File: src/rtl/i3c_pkg.sv
// Shared IBI types: final status codes, retry-sequencer states, attempt limit.
package i3c_pkg;

  typedef enum logic [1:0] {
    IBI_SUCCESS           = 2'b00,
    IBI_RETRIES_EXHAUSTED = 2'b01,
    IBI_ABORTED           = 2'b10
  } ibi_status_e;

  typedef enum logic [2:0] {
    IBI_IDLE,
    IBI_WAIT_BUS,
    IBI_START,
    IBI_WAIT_RESULT,
    IBI_BACKOFF,
    IBI_REPORT
  } ibi_retry_state_e;

  // retry_num max 7 plus the first attempt
  localparam int unsigned IbiMaxAttempts = 8;

endpackage

File: src/rtl/ibi_backoff_timer.sv
// Load/count-down/expire counter that spaces IBI retries by Cycles clocks.
module ibi_backoff_timer #(
  parameter int unsigned Cycles = 16
) (
  input  logic i_clk,
  input  logic i_rst,
  input  logic i_load,
  input  logic i_en,
  output logic o_expired
);

  localparam int unsigned CntW = (Cycles < 2) ? 1 : $clog2(Cycles + 1);

  logic [CntW-1:0] r_cnt;

  always_ff @(posedge i_clk or posedge i_rst) begin
    if (i_rst) begin
      r_cnt <= '0;
    end else if (i_load) begin
      r_cnt <= CntW'(Cycles);
    end else if (i_en && (r_cnt != '0)) begin
      r_cnt <= r_cnt - 1'b1;
    end
  end

  assign o_expired = (r_cnt == '0);

endmodule

File: src/rtl/ibi_retry_ctrl.sv
// IBI retry sequencer: accept, wait for bus, start, retry on NACK/arb loss, report.
// Optional retry backoff counter enabled by defining IBI_RETRY_BACKOFF_EN.
module ibi_retry_ctrl
  import i3c_pkg::*;
#(
  parameter int unsigned BackoffCycles = 16
) (
  input  logic       clk_i,
  input  logic       rst_i,
  input  logic       ibi_enable_i,
  input  logic [2:0] ibi_retry_num_i,
  input  logic [6:0] target_ibi_addr_i,
  input  logic       target_ibi_addr_valid_i,
  input  logic       ibi_req_valid_i,
  output logic       ibi_req_ready_o,
  input  logic       bus_available_i,
  output logic       ibi_start_o,
  output logic [6:0] ibi_addr_o,
  input  logic       ibi_ack_i,
  input  logic       ibi_nack_i,
  input  logic       arb_lost_i,
  output logic       ibi_status_valid_o,
  output logic [1:0] ibi_status_o,
  output logic [3:0] ibi_attempts_o
);

  localparam int unsigned AttW = $clog2(IbiMaxAttempts + 1);

  ibi_retry_state_e r_state;
  logic [6:0]       r_addr;
  logic [2:0]       r_retry_num;
  logic [AttW-1:0]  r_attempts;
  logic [AttW-1:0]  r_attempts_o;
  logic             r_start;
  logic             r_status_valid;
  ibi_status_e      r_status;
  logic             w_fail;
  logic             w_bo_done;

  assign ibi_req_ready_o = ~rst_i & (r_state == IBI_IDLE) & ibi_enable_i & target_ibi_addr_valid_i;
  assign w_fail          = ibi_nack_i | arb_lost_i;

`ifdef IBI_RETRY_BACKOFF_EN
  logic w_bo_en;
  logic w_bo_load;

  // Reloaded in every other state, so entry and abort both start from a full count
  assign w_bo_en   = (r_state == IBI_BACKOFF);
  assign w_bo_load = ~w_bo_en;

  ibi_backoff_timer #(
    .Cycles(BackoffCycles)
  ) u_backoff (
    .i_clk    (clk_i),
    .i_rst    (rst_i),
    .i_load   (w_bo_load),
    .i_en     (w_bo_en),
    .o_expired(w_bo_done)
  );
`else
  logic w_unused_backoff;
  assign w_unused_backoff = |BackoffCycles;
  assign w_bo_done        = 1'b1;
`endif

  always_ff @(posedge clk_i or posedge rst_i) begin
    if (rst_i) begin
      r_state        <= IBI_IDLE;
      r_addr         <= '0;
      r_retry_num    <= '0;
      r_attempts     <= '0;
      r_attempts_o   <= '0;
      r_start        <= 1'b0;
      r_status_valid <= 1'b0;
      r_status       <= IBI_SUCCESS;
    end else begin
      r_start        <= 1'b0;
      r_status_valid <= 1'b0;
      case (r_state)
        IBI_IDLE: begin
          if (ibi_req_valid_i && ibi_req_ready_o) begin
            r_addr      <= target_ibi_addr_i;
            r_retry_num <= ibi_retry_num_i;
            r_attempts  <= '0;
            r_state     <= IBI_WAIT_BUS;
          end
        end
        IBI_WAIT_BUS: begin
          if (!ibi_enable_i) begin
            r_state <= IBI_REPORT; r_status_valid <= 1'b1;
            r_status <= IBI_ABORTED; r_attempts_o <= r_attempts;
          end else if (bus_available_i) begin
            // Start pulse and attempt count are registered together on entry to START
            r_state    <= IBI_START;
            r_start    <= 1'b1;
            r_attempts <= r_attempts + 1'b1;
          end
        end
        IBI_START: begin
          r_state <= IBI_WAIT_RESULT;
        end
        IBI_WAIT_RESULT: begin
          if (ibi_ack_i) begin
            r_state <= IBI_REPORT; r_status_valid <= 1'b1;
            r_status <= IBI_SUCCESS; r_attempts_o <= r_attempts;
          end else if (w_fail) begin
            if (r_attempts > AttW'(r_retry_num)) begin
              r_state <= IBI_REPORT; r_status_valid <= 1'b1;
              r_status <= IBI_RETRIES_EXHAUSTED; r_attempts_o <= r_attempts;
            end else if (!ibi_enable_i) begin
              r_state <= IBI_REPORT; r_status_valid <= 1'b1;
              r_status <= IBI_ABORTED; r_attempts_o <= r_attempts;
            end else begin
              r_state <= IBI_BACKOFF;
            end
          end
        end
        IBI_BACKOFF: begin
          if (!ibi_enable_i) begin
            r_state <= IBI_REPORT; r_status_valid <= 1'b1;
            r_status <= IBI_ABORTED; r_attempts_o <= r_attempts;
          end else if (w_bo_done) begin
            r_state <= IBI_WAIT_BUS;
          end
        end
        IBI_REPORT: begin
          r_state <= IBI_IDLE;
        end
        default: begin
          r_state <= IBI_IDLE;
        end
      endcase
    end
  end

  assign ibi_start_o        = r_start;
  assign ibi_addr_o         = r_addr;
  assign ibi_status_valid_o = r_status_valid;
  assign ibi_status_o       = r_status;
  assign ibi_attempts_o     = r_attempts_o;

endmodule

File: config.mk
export PLATFORM = ihp-sg13g2
export DESIGN_NAME = ibi_retry_ctrl
export DESIGN_NICKNAME = d
export VERILOG_FILES = /design/src/rtl/i3c_pkg.sv /design/src/rtl/ibi_backoff_timer.sv /design/src/rtl/ibi_retry_ctrl.sv
export SDC_FILE = /design/constraint.sdc
export NUM_CORES = 1
export LEC_CHECK = 0
export ABC_AREA = 1
export BUFFER_PORTS_ARGS = -buffer_cell sg13g2_buf_2
export CORE_ASPECT_RATIO = 0.8
export CORE_UTILIZATION = 45
export DETAILED_ROUTE_END_ITERATION = 16
export GPL_ROUTABILITY_DRIVEN = 0
export PLACE_DENSITY = 0.7
export SLEW_MARGIN = 10
export SYNTH_ARGS = -nofsm -noshare
export SYNTH_HDL_FRONTEND = slang
export SYNTH_SLANG_ARGS = --single-unit
File: constraint.sdc
create_clock -name clk_i -period 1.7 [get_ports clk_i]
set_input_delay 0.34 -clock clk_i [delete_from_list [all_inputs] [get_ports clk_i]]
set_output_delay 0.34 -clock clk_i [all_outputs]
set_load 0.01 [all_outputs]
# Yosys cells after proc, flatten, opt, wreduce, memory -nomap -nowiden
# Cells that the tools add are included.
# word_totals
regBits	25
in_bits	19
output_inout_bits	16
word_cells	64
# op_classes
addsub	1
order_cmp	1
eq_ne	9
muxes	31
n_bitwise	5
n_reduce_logical	9
# ops
cell	count
$mux W4	7
$mux W3	6
$pmux W4 S2	2
$pmux W3 S5	1
$mux W1	9
$mux W2	4
$eq A3 B2 Y1 const B	2
$ne A3 B3 Y1 const B	2
$add A4 B1 Y4 const B	1
$gt A4 B3 Y1	1
$ne A2 B2 Y1 const B	2
$pmux W2 S2	1
$reduce_and A2 Y1	2
$reduce_and A4 Y1	1
$reduce_bool A2 Y1	2
$and A1 B1 Y1	3
$eq A3 B1 Y1 const B	1
$eq A3 B3 Y1 const B	1
$logic_not A3 Y1	1
$reduce_and A3 Y1	1
$ne A2 B1 Y1 const B	1
$pmux W1 S2	1
$reduce_or A2 Y1	1
$logic_and A1 B1 Y1	1
2 further kinds	2

# Logic depth before layout (Yosys ltp)
# Gate-level depths: netlist of the first run.
# logic_depth
word_depth	7
mapped_depth	9
depth_no_buf	9

# Worst setup path after synthesis of the first run
# OpenSTA, ideal clock, no wires.
# synth_timing
path_kind	input -> register
from	in rst_i
to	reg r_state[0]
setup_ps	120
arrival_time_ps	1356
t_required_ps	1580
slack_ps	224
path_stages	8
path_buffers	1
cell_sequence	inv_1 -> and3_1 -> nand3_1 -> buf_4 -> nand2_1 -> nand2_1 -> nor3_1 -> nor2b_1
# synth_via
elab_chain_cells	7
# synth_lines
element	line_no	source
start, declared	ibi_retry_ctrl.sv:9	input logic rst_i,
$not A1 Y1	ibi_retry_ctrl.sv:40	assign ibi_req_ready_o = ~rst_i & (r_state == IBI_IDLE) & ibi_enable_i & target_ibi_addr_valid_i;
$and A1 B1 Y1 (3 in a row)	ibi_retry_ctrl.sv:40	
$logic_and A1 B1 Y1	ibi_retry_ctrl.sv:81	if (ibi_req_valid_i && ibi_req_ready_o) begin
$ne A2 B1 Y1 (no source line)	--	
$reduce_and A3 Y1 (no source line)	--	
end signal, assigned	ibi_retry_ctrl.sv:85	r_state <= IBI_WAIT_BUS;
end signal, assigned	ibi_retry_ctrl.sv:90	r_state <= IBI_REPORT; r_status_valid <= 1'b1;
end signal, assigned	ibi_retry_ctrl.sv:94	r_state <= IBI_START;
end, declared	ibi_retry_ctrl.sv:29	ibi_retry_state_e r_state;
# Every way passes these cells.
# A chain may end at the register's enable or synchronous reset.

# Worst setup path in the final report of the first run
# layout_timing
from	in rst_i
to	out ibi_req_ready_o
# layout_via
elab_chain_cells	4
# layout_lines
element	line_no	source
$not A1 Y1	ibi_retry_ctrl.sv:40	
$and A1 B1 Y1 (3 in a row)	ibi_retry_ctrl.sv:40	
end, declared	ibi_retry_ctrl.sv:15	output logic ibi_req_ready_o,
# Every way passes these cells.

==> qor.csv, run 1 <==
metric;value;unit
status;finished, final reports clean;
area leader, netlist;dfrbpq_1;
HP Class;flop to flop;
antenna cells;0;
Cell Rows;16;
number of synthesis warnings;1;
Max H-tree Level;2;
CP endpoint kind;output pin;
nets;202;
Pre-antenna DRT Iters;4;
GRT Resource Usage Total;0.0567;
Non-Filler Instances;184;
initial core utilization;0.469;
clock network latency to the later pin of the worst-skew pair;0.20;ns
DIE AREA;0.0111;mm2
ratio of cells with drive above 1 in the final layout;0.250;
initial antenna violation count;0;
final hold viol count;0;
die height;97.8;um
Setup TNS;0;ns
Rel. slew slack;0.910;
Root Driver;buf_4;
Worst Max-Slew Pin Slew;0.225;ns
syn avg cell area;16.1;um2
post-route ant nets;0;
Buf/Inv on CP;3;
clock sinks;25;
Pwr Density;766;mW/mm2
Pleak;0.141;uW
Post-CTS Resized;0;
sequential share of power;0.599;
Num CTS Buffers;5;
vias per cell;5.73;
WL final;4190;um
#FFs+latches synth;25;
cell mode on critical path;buf_2;
DR DRC count;0;
vias in the first global route;1076;
placed cells;176;
boundary pin count;35;
most frequent cell after synthesis;dfrbpq_1;
max-slew violation count;0;
crit path cell chain;buf_2 > inv_1 > and3_1 > and2_1 > buf_2;
Post-CTS Setup Bufs;0;
CP Class;primary input to output pin;
Port Buffers;34;
clock share of power;0.121;
max_cap viols;0;
Main synth FF type;dfrbpq_1;
DR iter-0 viols;84;
# hold bufs at CTS;0;
Tapcells;0;
Cell variety after synth;19;
core footprint;0.00473;mm2
Critical Path RT;1.36;ns
first-pass GRT wire length;6760;um
post-synthesis sequential area ratio;0.552;
Critical Path Source Type;primary input;
clock-pin slew on the worst setup and hold paths;0.05;ns
Final Setup Violations;0;
worst-path maximum fanout;7;
post-synth top area share;0.552;
GR Overflow Total;0;
delay-heaviest family, CP;buffers and inverters;
mapped cell area;0.00222;mm2
clock skew;0.00658;ns
largest net degree at the start of global routing;9;
Comb pwr share;0.280;
P&R area growth vs syn;18.6;%
fin crit share;0.710;
Gate Count Post-Synth;138;
Clock Path Buffers;2;
slowest library cell on the worst path;and3_1;
CTS tree;done;
sw frac;0.269;
sw power;542;uW
max-fanout violation count;0;
Tmin final;1.21;ns
Area contributors post-synth;dfrbpq_1, nand2_1, nand3_1;
Critical Path Max Stage Delay;0.16;ns
Post-DP HPWL;3340;um
WP data arrival;0.87;ns
unrepaired setup endpoints after global routing;false;
synth cell count leaders;dfrbpq_1, nand2_1, inv_1;
Mapped Nets;157;
maximum vdd drop;0.0139;V
max frequency;829;MHz
die width;114;um
FF-to-FF setup slack;0.55;ns
P_int;1470;uW
Via Count;1055;
average routed wire per standard cell;22.8;um
## power by group through the flow
stage / registers (uW) / clock network, uW / logic (uW)
after floorplan: 1230 / 0 / 336
after global placement: 1210 / 0 / 551
after detailed placement: 1220 / 0 / 559
after CTS: 1210 / 251 / 566
after global routing: 1230 / 274 / 639
final: 1210 / 244 / 563
## flip-flops by register name (all words and copies together) (netlist names)
register,cells
ibi_attempts_o,4
r_state,3
r_attempts,4
ibi_start_o,1
ibi_addr_o,7
ibi_status_valid_o,1
ibi_status_o,2
r_retry_num,3
## logic make-up (layout without fill, tap and decap cells)
group                     count (synthesis)  after routing  share of synthesized area
and+or+nand+nor                          63             63                      0.238
DFF                                      25             25                      0.552
buffers and inverters                    22             68                     0.0646
AOI/OAI and AO/OA                        20             20                     0.0818
muxes                                     7              7                     0.0572
xor gates and xnor gates                  1              1                    0.00654
## cell type report
cell class | instances | area, um2
clock inverter | 3 | 16.3
clock buffer | 5 | 72.6
fill | 280 | 2100
inverter | 20 | 114
timing repair buffer | 40 | 352
sequential | 25 | 1220
multi-input combinational | 91 | 851
## cells in the final DEF, fill, tap and decap left out
cell,n
nand4_1,1
nand2_1,24
nor3_1,2
nand2b_2,1
mux2_1,7
inv_1,22
and3_1,1
xnor2_1,1
buf_2,34
buf_4,5
buf_1,6
nor2b_1,1
o21ai_1,6
and2_1,2
nor2_2,3
dfrbpq_1,25
nand2_2,2
a21oi_1,14
nand3_1,15
inv_4,1
nor2_1,11
## final timing paths
kind,end,cells after the start,startpoint
max in group asynchronous,r_attempts[2],4,rst_i
hold reg to reg,ibi_status_o[0],2,ibi_status_o[0]
min in group asynchronous,ibi_addr_o[4],2,rst_i
hold / removal,ibi_status_o[0],2,ibi_status_o[0]
setup / recovery,ibi_req_ready_o,5,rst_i
setup reg to reg,r_attempts[2],8,r_state[0]
## metrics by stage
stage / power (uW) / hold WS (ns) / util / area [um2] / worst slack [ns]
2_1_floorplan: 1560 / 0.269 / - / 2220 / 0.224
3_3_place_gp: 1760 / 0.281 / 0.537 / 2540 / 0.383
3_5_place_dp: 1780 / 0.282 / 0.537 / 2540 / 0.299
4_1_cts: 2030 / 0.299 / 0.556 / 2630 / 0.483
5_1_grt: 2140 / 0.317 / 0.556 / 2630 / 0.393
6_report: 2020 / 0.297 / 0.556 / 2630 / 0.494
## routing by layer
| layer | GRT usage | wire, um | vias up |
|---|---|---|---|
| Metal1 | - | - | 558 |
| Metal2 | 0.146 | 2190 | 477 |
| Metal3 | 0.0857 | 1840 | 20 |
| Metal4 | 0.00217 | 147 | 0 |
| Metal5 | 0 | 0 | - |
## worst min-delay path: cells and delay by family, from the launching register on
kind	cells	cell delay, ns
AOI/OAI and AO/OA	1	0.04
DFF	1	0.19
and+or+nand+nor	1	0.04
Note: power is estimated with default switching activity, not from simulation.
==> inputs of run 2 (changes only) <==
--- a/config.mk
+++ b/config.mk
@@ -11,7 +11,7 @@
 export CORE_UTILIZATION = 45
 export DETAILED_ROUTE_END_ITERATION = 16
 export GPL_ROUTABILITY_DRIVEN = 0
-export PLACE_DENSITY = 0.7
+export PLACE_DENSITY = 0.73
 export SLEW_MARGIN = 10
 export SYNTH_ARGS = -nofsm -noshare
 export SYNTH_HDL_FRONTEND = slang
==> constraint.sdc (replaced) <==
create_clock -name clk_i -period 1.01 [get_ports clk_i]
set_input_delay 0.202 -clock clk_i [delete_from_list [all_inputs] [get_ports clk_i]]
set_output_delay 0.202 -clock clk_i [all_outputs]
set_load 0.01 [all_outputs]
==> run 2 against run 1 <==
Compared with the run above:
- the run now ends with negative setup slack unresolved
- total power grew 86%
- utilization grew 7.8 points
- sequential share of layout area shrank 5.5 points
- final cell count grew 15%
- first-iteration DRC count grew 73%
- critical path type is now flop to flop
- critical endpoint is now r_retry_num[2]
==> qor.csv, run 2 (synthesis gave the netlist of run 1 again) <==
metric;value;unit;change
status;finished with violations;;
failing checks;negative setup slack;;
crit path cell chain;inv_1 > nand2_2 > nor2_2 > nand3_1 > buf_4 > buf_4 > buf_8 > nor2_1 > a21oi_1;;
WL final;4810;um;+15%
cell mode on critical path;buf_4;;
DR DRC count;0;;unchanged
first-pass GRT wire length;6980;um;+3.3%
CP endpoint kind;flop;;
antenna cells;0;;unchanged
Critical Path RT;1.09;ns;-0.27 ns
Post-DP HPWL;3580;um;+7.1%
commonest non-fill, non-tap cell in the layout;buf_2;;
clock network latency to the later pin of the worst-skew pair;0.19;ns;about the same
Worst Max-Slew Pin Slew;0.220;ns;-0.00514 ns
WP data arrival;1.10;ns;+0.23 ns
die height;97.8;um;unchanged
# hold bufs at CTS;0;;unchanged
fillcell total;242;;-14%
unrepaired setup endpoints after global routing;true;;
post-route ant nets;0;;unchanged
Final Setup Violations;6;;+6
Clock Path Buffers;2;;unchanged
Pre-antenna DRT Iters;4;;unchanged
vias per cell;5.58;;-2.6%
GRT Resource Usage Total;0.0581;;+0.00142
max-fanout violation count;0;;unchanged
die width;114;um;unchanged
delay-heaviest family, CP;buffers and inverters;;
post-route cell area;0.00300;mm2;+14%
Buf/Inv on CP;4;;+1
fin crit share;1.02;;
Num CTS Buffers;5;;unchanged
HP Class;primary input to flop;;
Critical Path Max Stage Delay;0.21;ns;+0.05 ns
CTS tree;done;;
Root Driver;buf_4;;
Metal2 WL;2340;um;+6.8%
Tapcells;0;;unchanged
GR Overflow Total;0;;unchanged
clock-pin slew on the worst setup and hold paths;0.05;ns;about the same
CP Class;flop to flop;;
Max H-tree Level;2;;unchanged
Largest register FFs;7;;unchanged
nets;229;;+13%
Tmin final;1.03;ns;
final hold viol count;0;;unchanged
P&R area growth vs syn;35.2;%;
worst-path maximum fanout;7;;unchanged
vias in the first global route;1141;;+6.0%
max layer used;Metal4;;
initial antenna violation count;0;;unchanged
core footprint;0.00473;mm2;unchanged
boundary pin count;35;;unchanged
Pleak;0.129;uW;-8.3%
slowest library cell on the worst path;dfrbpq_2;;
Port Buffers;34;;unchanged
DR iter-0 viols;145;;+73%
total length of routed Metal3 wires;2140;um;+16%
commonest non-fill, non-tap cells in the layout;buf_2, buf_1, dfrbpq_1;;
Critical Path Source Type;flop;;
DIE AREA;0.0111;mm2;unchanged
Pwr Density;1250;mW/mm2;+63%
max-slew violation count;0;;unchanged
max frequency;973;MHz;
initial core utilization;0.469;;unchanged
Placed Area;0.00268;mm2;+5.4%
max_cap viols;0;;unchanged
clock sinks;25;;unchanged
maximum vdd drop;0.0115;V;-17%
Cell Rows;16;;unchanged
Via Count;1178;;+12%
crit path setup slack, layout;-0.0176;ns;-0.511 ns
Setup TNS;-0.0493;ns;-0.0493 ns
clock skew;0.00425;ns;-0.00233 ns
Metal4 WL post-DR;326;um;+120%
largest net degree at the start of global routing;9;;unchanged
ratio of cells with drive above 1 in the final layout;0.360;;+0.110
average routed wire per standard cell;22.8;um;+0.18%
Rel. slew slack;0.912;;+0.00205
==> run 2: metrics by stage <==
| stage | utilization | setup WS [ns] | power (uW) | hold slack [ns] | cells |
|---|---|---|---|---|---|
| 4_1_cts | 0.586 | -0.00757 | 3480 | 0.183 | 199 |
| 3_3_place_gp | 0.566 | 0.0303 | 3030 | 0.281 | 191 |
| 2_1_floorplan | - | 0.0238 | 2630 | 0.269 | 138 |
| 5_1_grt | 0.634 | -0.0824 | 3960 | 0.175 | 211 |
| 3_5_place_dp | 0.566 | -0.0275 | 3060 | 0.284 | 191 |
| 6_report | 0.634 | -0.0176 | 3750 | 0.184 | 211 |
==> run 2: repair_timing <==
action | 4_1_cts | 5_1_grt
pin swaps | 1 | 10
setup endpoints to repair | 2 | 20
setup buffers | 0 | 13
resized for setup | 4 | 19
==> run 2: final timing paths <==
kind                                         start  cells past startpoint                  to  slack [ns]
worst max-delay path                    r_state[0]                      9      r_retry_num[2]       -0.02
worst min register to register   ibi_attempts_o[2]                      2   ibi_attempts_o[2]        0.30
worst min-delay path            ibi_retry_num_i[1]                      3      r_retry_num[1]        0.18
max in group asynchronous                    rst_i                      4  ibi_status_valid_o        0.33
worst max register to register          r_state[0]                      9      r_retry_num[2]       -0.02
min in group asynchronous                    rst_i                      3         ibi_start_o        0.39
==> run 2: per-layer routing <==
metal | vias up | global-route usage
Metal2 | 518 | 0.139
Metal3 | 44 | 0.0964
Metal5 | - | 0
Metal1 | 616 | -
Metal4 | 0 | 0.00217
==> run 2: worst min-delay path: stages <==
cell	delay (ns)
buf_2	0.06
nor2_2	0.06
a21oi_2	0.03
==> run 2: power breakdown <==
part           internal, uW  total (uW)  switching [uW]
combinational           629        1320             695
sequential             1880        2020             142
clock                   192         408             216
total                  2700        3750            1050
==> run 2: area by class of cell <==
cell class              instances  area (um2)  share of cell area
clock buffers                   5        72.6              0.0242
multi-input cells              91         909               0.303
inverters                      20         125              0.0417
flip-flops and latches         25        1230               0.410
repair buffers                 67         646               0.215
clock inverters                 3        16.3             0.00544
==> inputs of run 3 (changes only) <==
--- a/config.mk
+++ b/config.mk
@@ -11,6 +11,7 @@
 export CORE_UTILIZATION = 45
 export DETAILED_ROUTE_END_ITERATION = 16
 export GPL_ROUTABILITY_DRIVEN = 0
+export GPL_TIMING_DRIVEN = 0
 export PLACE_DENSITY = 0.73
 export SLEW_MARGIN = 10
 export SYNTH_ARGS = -nofsm -noshare
==> run 3 against run 2 <==
Compared with the run above:
- sequential share of layout area grew 2.2 points
- critical endpoint is now ibi_attempts_o[3]
- largest power group unchanged
- the flow now finishes without violations
- clock skew shrank 0.00069 ns
- utilization shrank 3.0 points
- first-iteration DRC count shrank 64%
- sequential power is essentially flat
- worst setup slack gained 0.039 ns
==> qor.csv, run 3 (synthesis gave the netlist of run 1 again) <==
metric;value;unit;change
status;finished, final reports clean;;
core footprint;0.00473;mm2;unchanged
max frequency;1010;MHz;+4.0%
initial antenna violation count;0;;unchanged
final core occ;0.604;;-0.0299
max-fanout violation count;0;;unchanged
DR DRC count;0;;unchanged
boundary pin count;35;;unchanged
initial core utilization;0.469;;unchanged
first-pass GRT wire length;6390;um;-8.6%
average routed wire per standard cell;21.2;um;-7.0%
WL final;4220;um;-12%
max_cap viols;0;;unchanged
Post-DP HPWL;3200;um;-11%
Metal2 WL;2140;um;-8.5%
GR Overflow Total;0;;unchanged
vias per cell;5.48;;-1.9%
ratio of cells with drive above 1 in the final layout;0.337;;-0.0235
Hold Crit Start;ibi_retry_num_i[2];;
Cell Rows;16;;unchanged
Tapcells;0;;unchanged
final hold viol count;0;;unchanged
crit path cell chain;inv_4 > nand3_1 > buf_4 > nor2_2 > nor2_2 > nand2_2 > nand3_1 > buf_4 > nand3_1 > nand2_1;;
delay-heaviest family, CP;simple AND/OR/NAND/NOR gates;;
worst-path maximum fanout;5;;-2
CTS tree;done;;
max-slew violation count;0;;unchanged
Pre-antenna DRT Iters;4;;unchanged
clock network latency to the later pin of the worst-skew pair;0.19;ns;about the same
CP endpoint kind;flop;;
unrepaired setup endpoints after global routing;true;;
GRT Resource Usage Total;0.0532;;-0.00491
Via Count;1090;;-7.5%
HP Class;primary input to flop;;
Rel. slew slack;0.907;;-0.00539
clock-pin slew on the worst setup and hold paths;0.05;ns;about the same
# hold bufs at CTS;0;;unchanged
Num CTS Buffers;5;;unchanged
Tmin final;0.988;ns;-0.0394 ns
clock sinks;25;;unchanged
Port Buffers;34;;unchanged
Buf/Inv on CP;3;;-1
clock skew;0.00356;ns;-0.000694 ns
Worst Max-Slew Pin Slew;0.234;ns;+0.0135 ns
Clock Path Buffers;2;;unchanged
Setup TNS;0;ns;+0.0493 ns
CP Class;flop to flop;;
commonest non-fill, non-tap cell in the layout;buf_2;;
largest net degree at the start of global routing;9;;unchanged
Largest register FFs;7;;unchanged
Critical Path RT;1.08;ns;about the same
DIE AREA;0.0111;mm2;unchanged
nets;217;;-5.2%
Critical Path Max Stage Delay;0.21;ns;about the same
die width;114;um;unchanged
Pwr Density;1230;mW/mm2;-1.9%
P&R area growth vs syn;28.8;%;
cell mode on critical path;nand3_1;;
Critical Path Source Type;flop;;
Final Setup Violations;0;;-6
slowest library cell on the worst path;dfrbpq_2;;
maximum vdd drop;0.00800;V;-31%
post-route ant nets;0;;unchanged
r2r startpoint;r_state[2];;
antenna cells;0;;unchanged
fin crit share;0.978;;-0.0390
total length of routed Metal3 wires;1990;um;-6.9%
WP data arrival;1.06;ns;-0.04 ns
Root Driver;buf_4;;
DR iter-0 viols;52;;-64%
vias in the first global route;1102;;-3.4%
Metal4 WL post-DR;83;um;-75%
Max H-tree Level;2;;unchanged
Pleak;0.134;uW;+3.5%
Setup crit start;r_state[2];;
commonest non-fill, non-tap cells in the layout;buf_2, nand2_1, inv_1, dfrbpq_1, nand3_1;;
die height;97.8;um;unchanged
## run 3: cell type report
type                       instances  area [um2]
fill                             262        1870
sequential                        25        1230
multi-input combinational         91         871
timing repair buffer              53         513
inverter                          20         122
clock buffer                       5        72.6
buffer                             2        29.0
clock inverter                     3        16.3
## run 3: final timing paths
| kind | to | slack [ns] | cells past startpoint |
|---|---|---|---|
| setup / recovery | ibi_attempts_o[3] | 0.02 | 10 |
| hold / removal | r_retry_num[2] | 0.18 | 3 |
| setup reg to reg | ibi_attempts_o[3] | 0.02 | 10 |
| hold reg to reg | ibi_attempts_o[2] | 0.29 | 2 |
| max in group asynchronous | ibi_addr_o[3] | 0.48 | 3 |
| min in group asynchronous | r_state[1] | 0.23 | 2 |
## run 3: timing repair
| action | 4_1_cts | 5_1_grt |
|---|---|---|
| setup buffers | 7 | 8 |
| gates resized for setup | 7 | 12 |
| pin swaps | 0 | 6 |
| setup endpoints to repair | 25 | 20 |
## run 3: metrics by stage
stage	instance area, um2	std cells	power (uW)	hold WS (ns)	setup WS [ns]
finish	2860	199	3510	0.184	0.0218
global route	2860	199	3720	0.179	-0.0619
CTS	2750	191	3430	0.176	0.0150
detailed placement	2570	177	2990	0.286	-0.554
global placement	2530	172	2950	0.281	-0.175
floorplan	2220	138	2630	0.269	0.0238
## run 3: layer usage
metal | vias up | part of all wire | track usage
Metal1 | 590 | - | -
Metal2 | 482 | 0.51 | 0.124
Metal3 | 18 | 0.47 | 0.0924
Metal4 | 0 | 0.020 | 0
Metal5 | - | 0 | 0
## run 3: power by group
group          total (uW)  internal [uW]  switching [uW]
clock network         398            192             206
registers            2050           1890             163
logic                1060            494             566
## run 3: worst reg2reg max path, stage by stage (launching register included)
cell      delay, ns
dfrbpq_2       0.21
inv_4          0.03
nand3_1        0.09
buf_4          0.10
nor2_2         0.07
nor2_2         0.05
nand2_2        0.04
nand3_1        0.07
buf_4          0.10
nand3_1        0.04
nand2_1        0.06
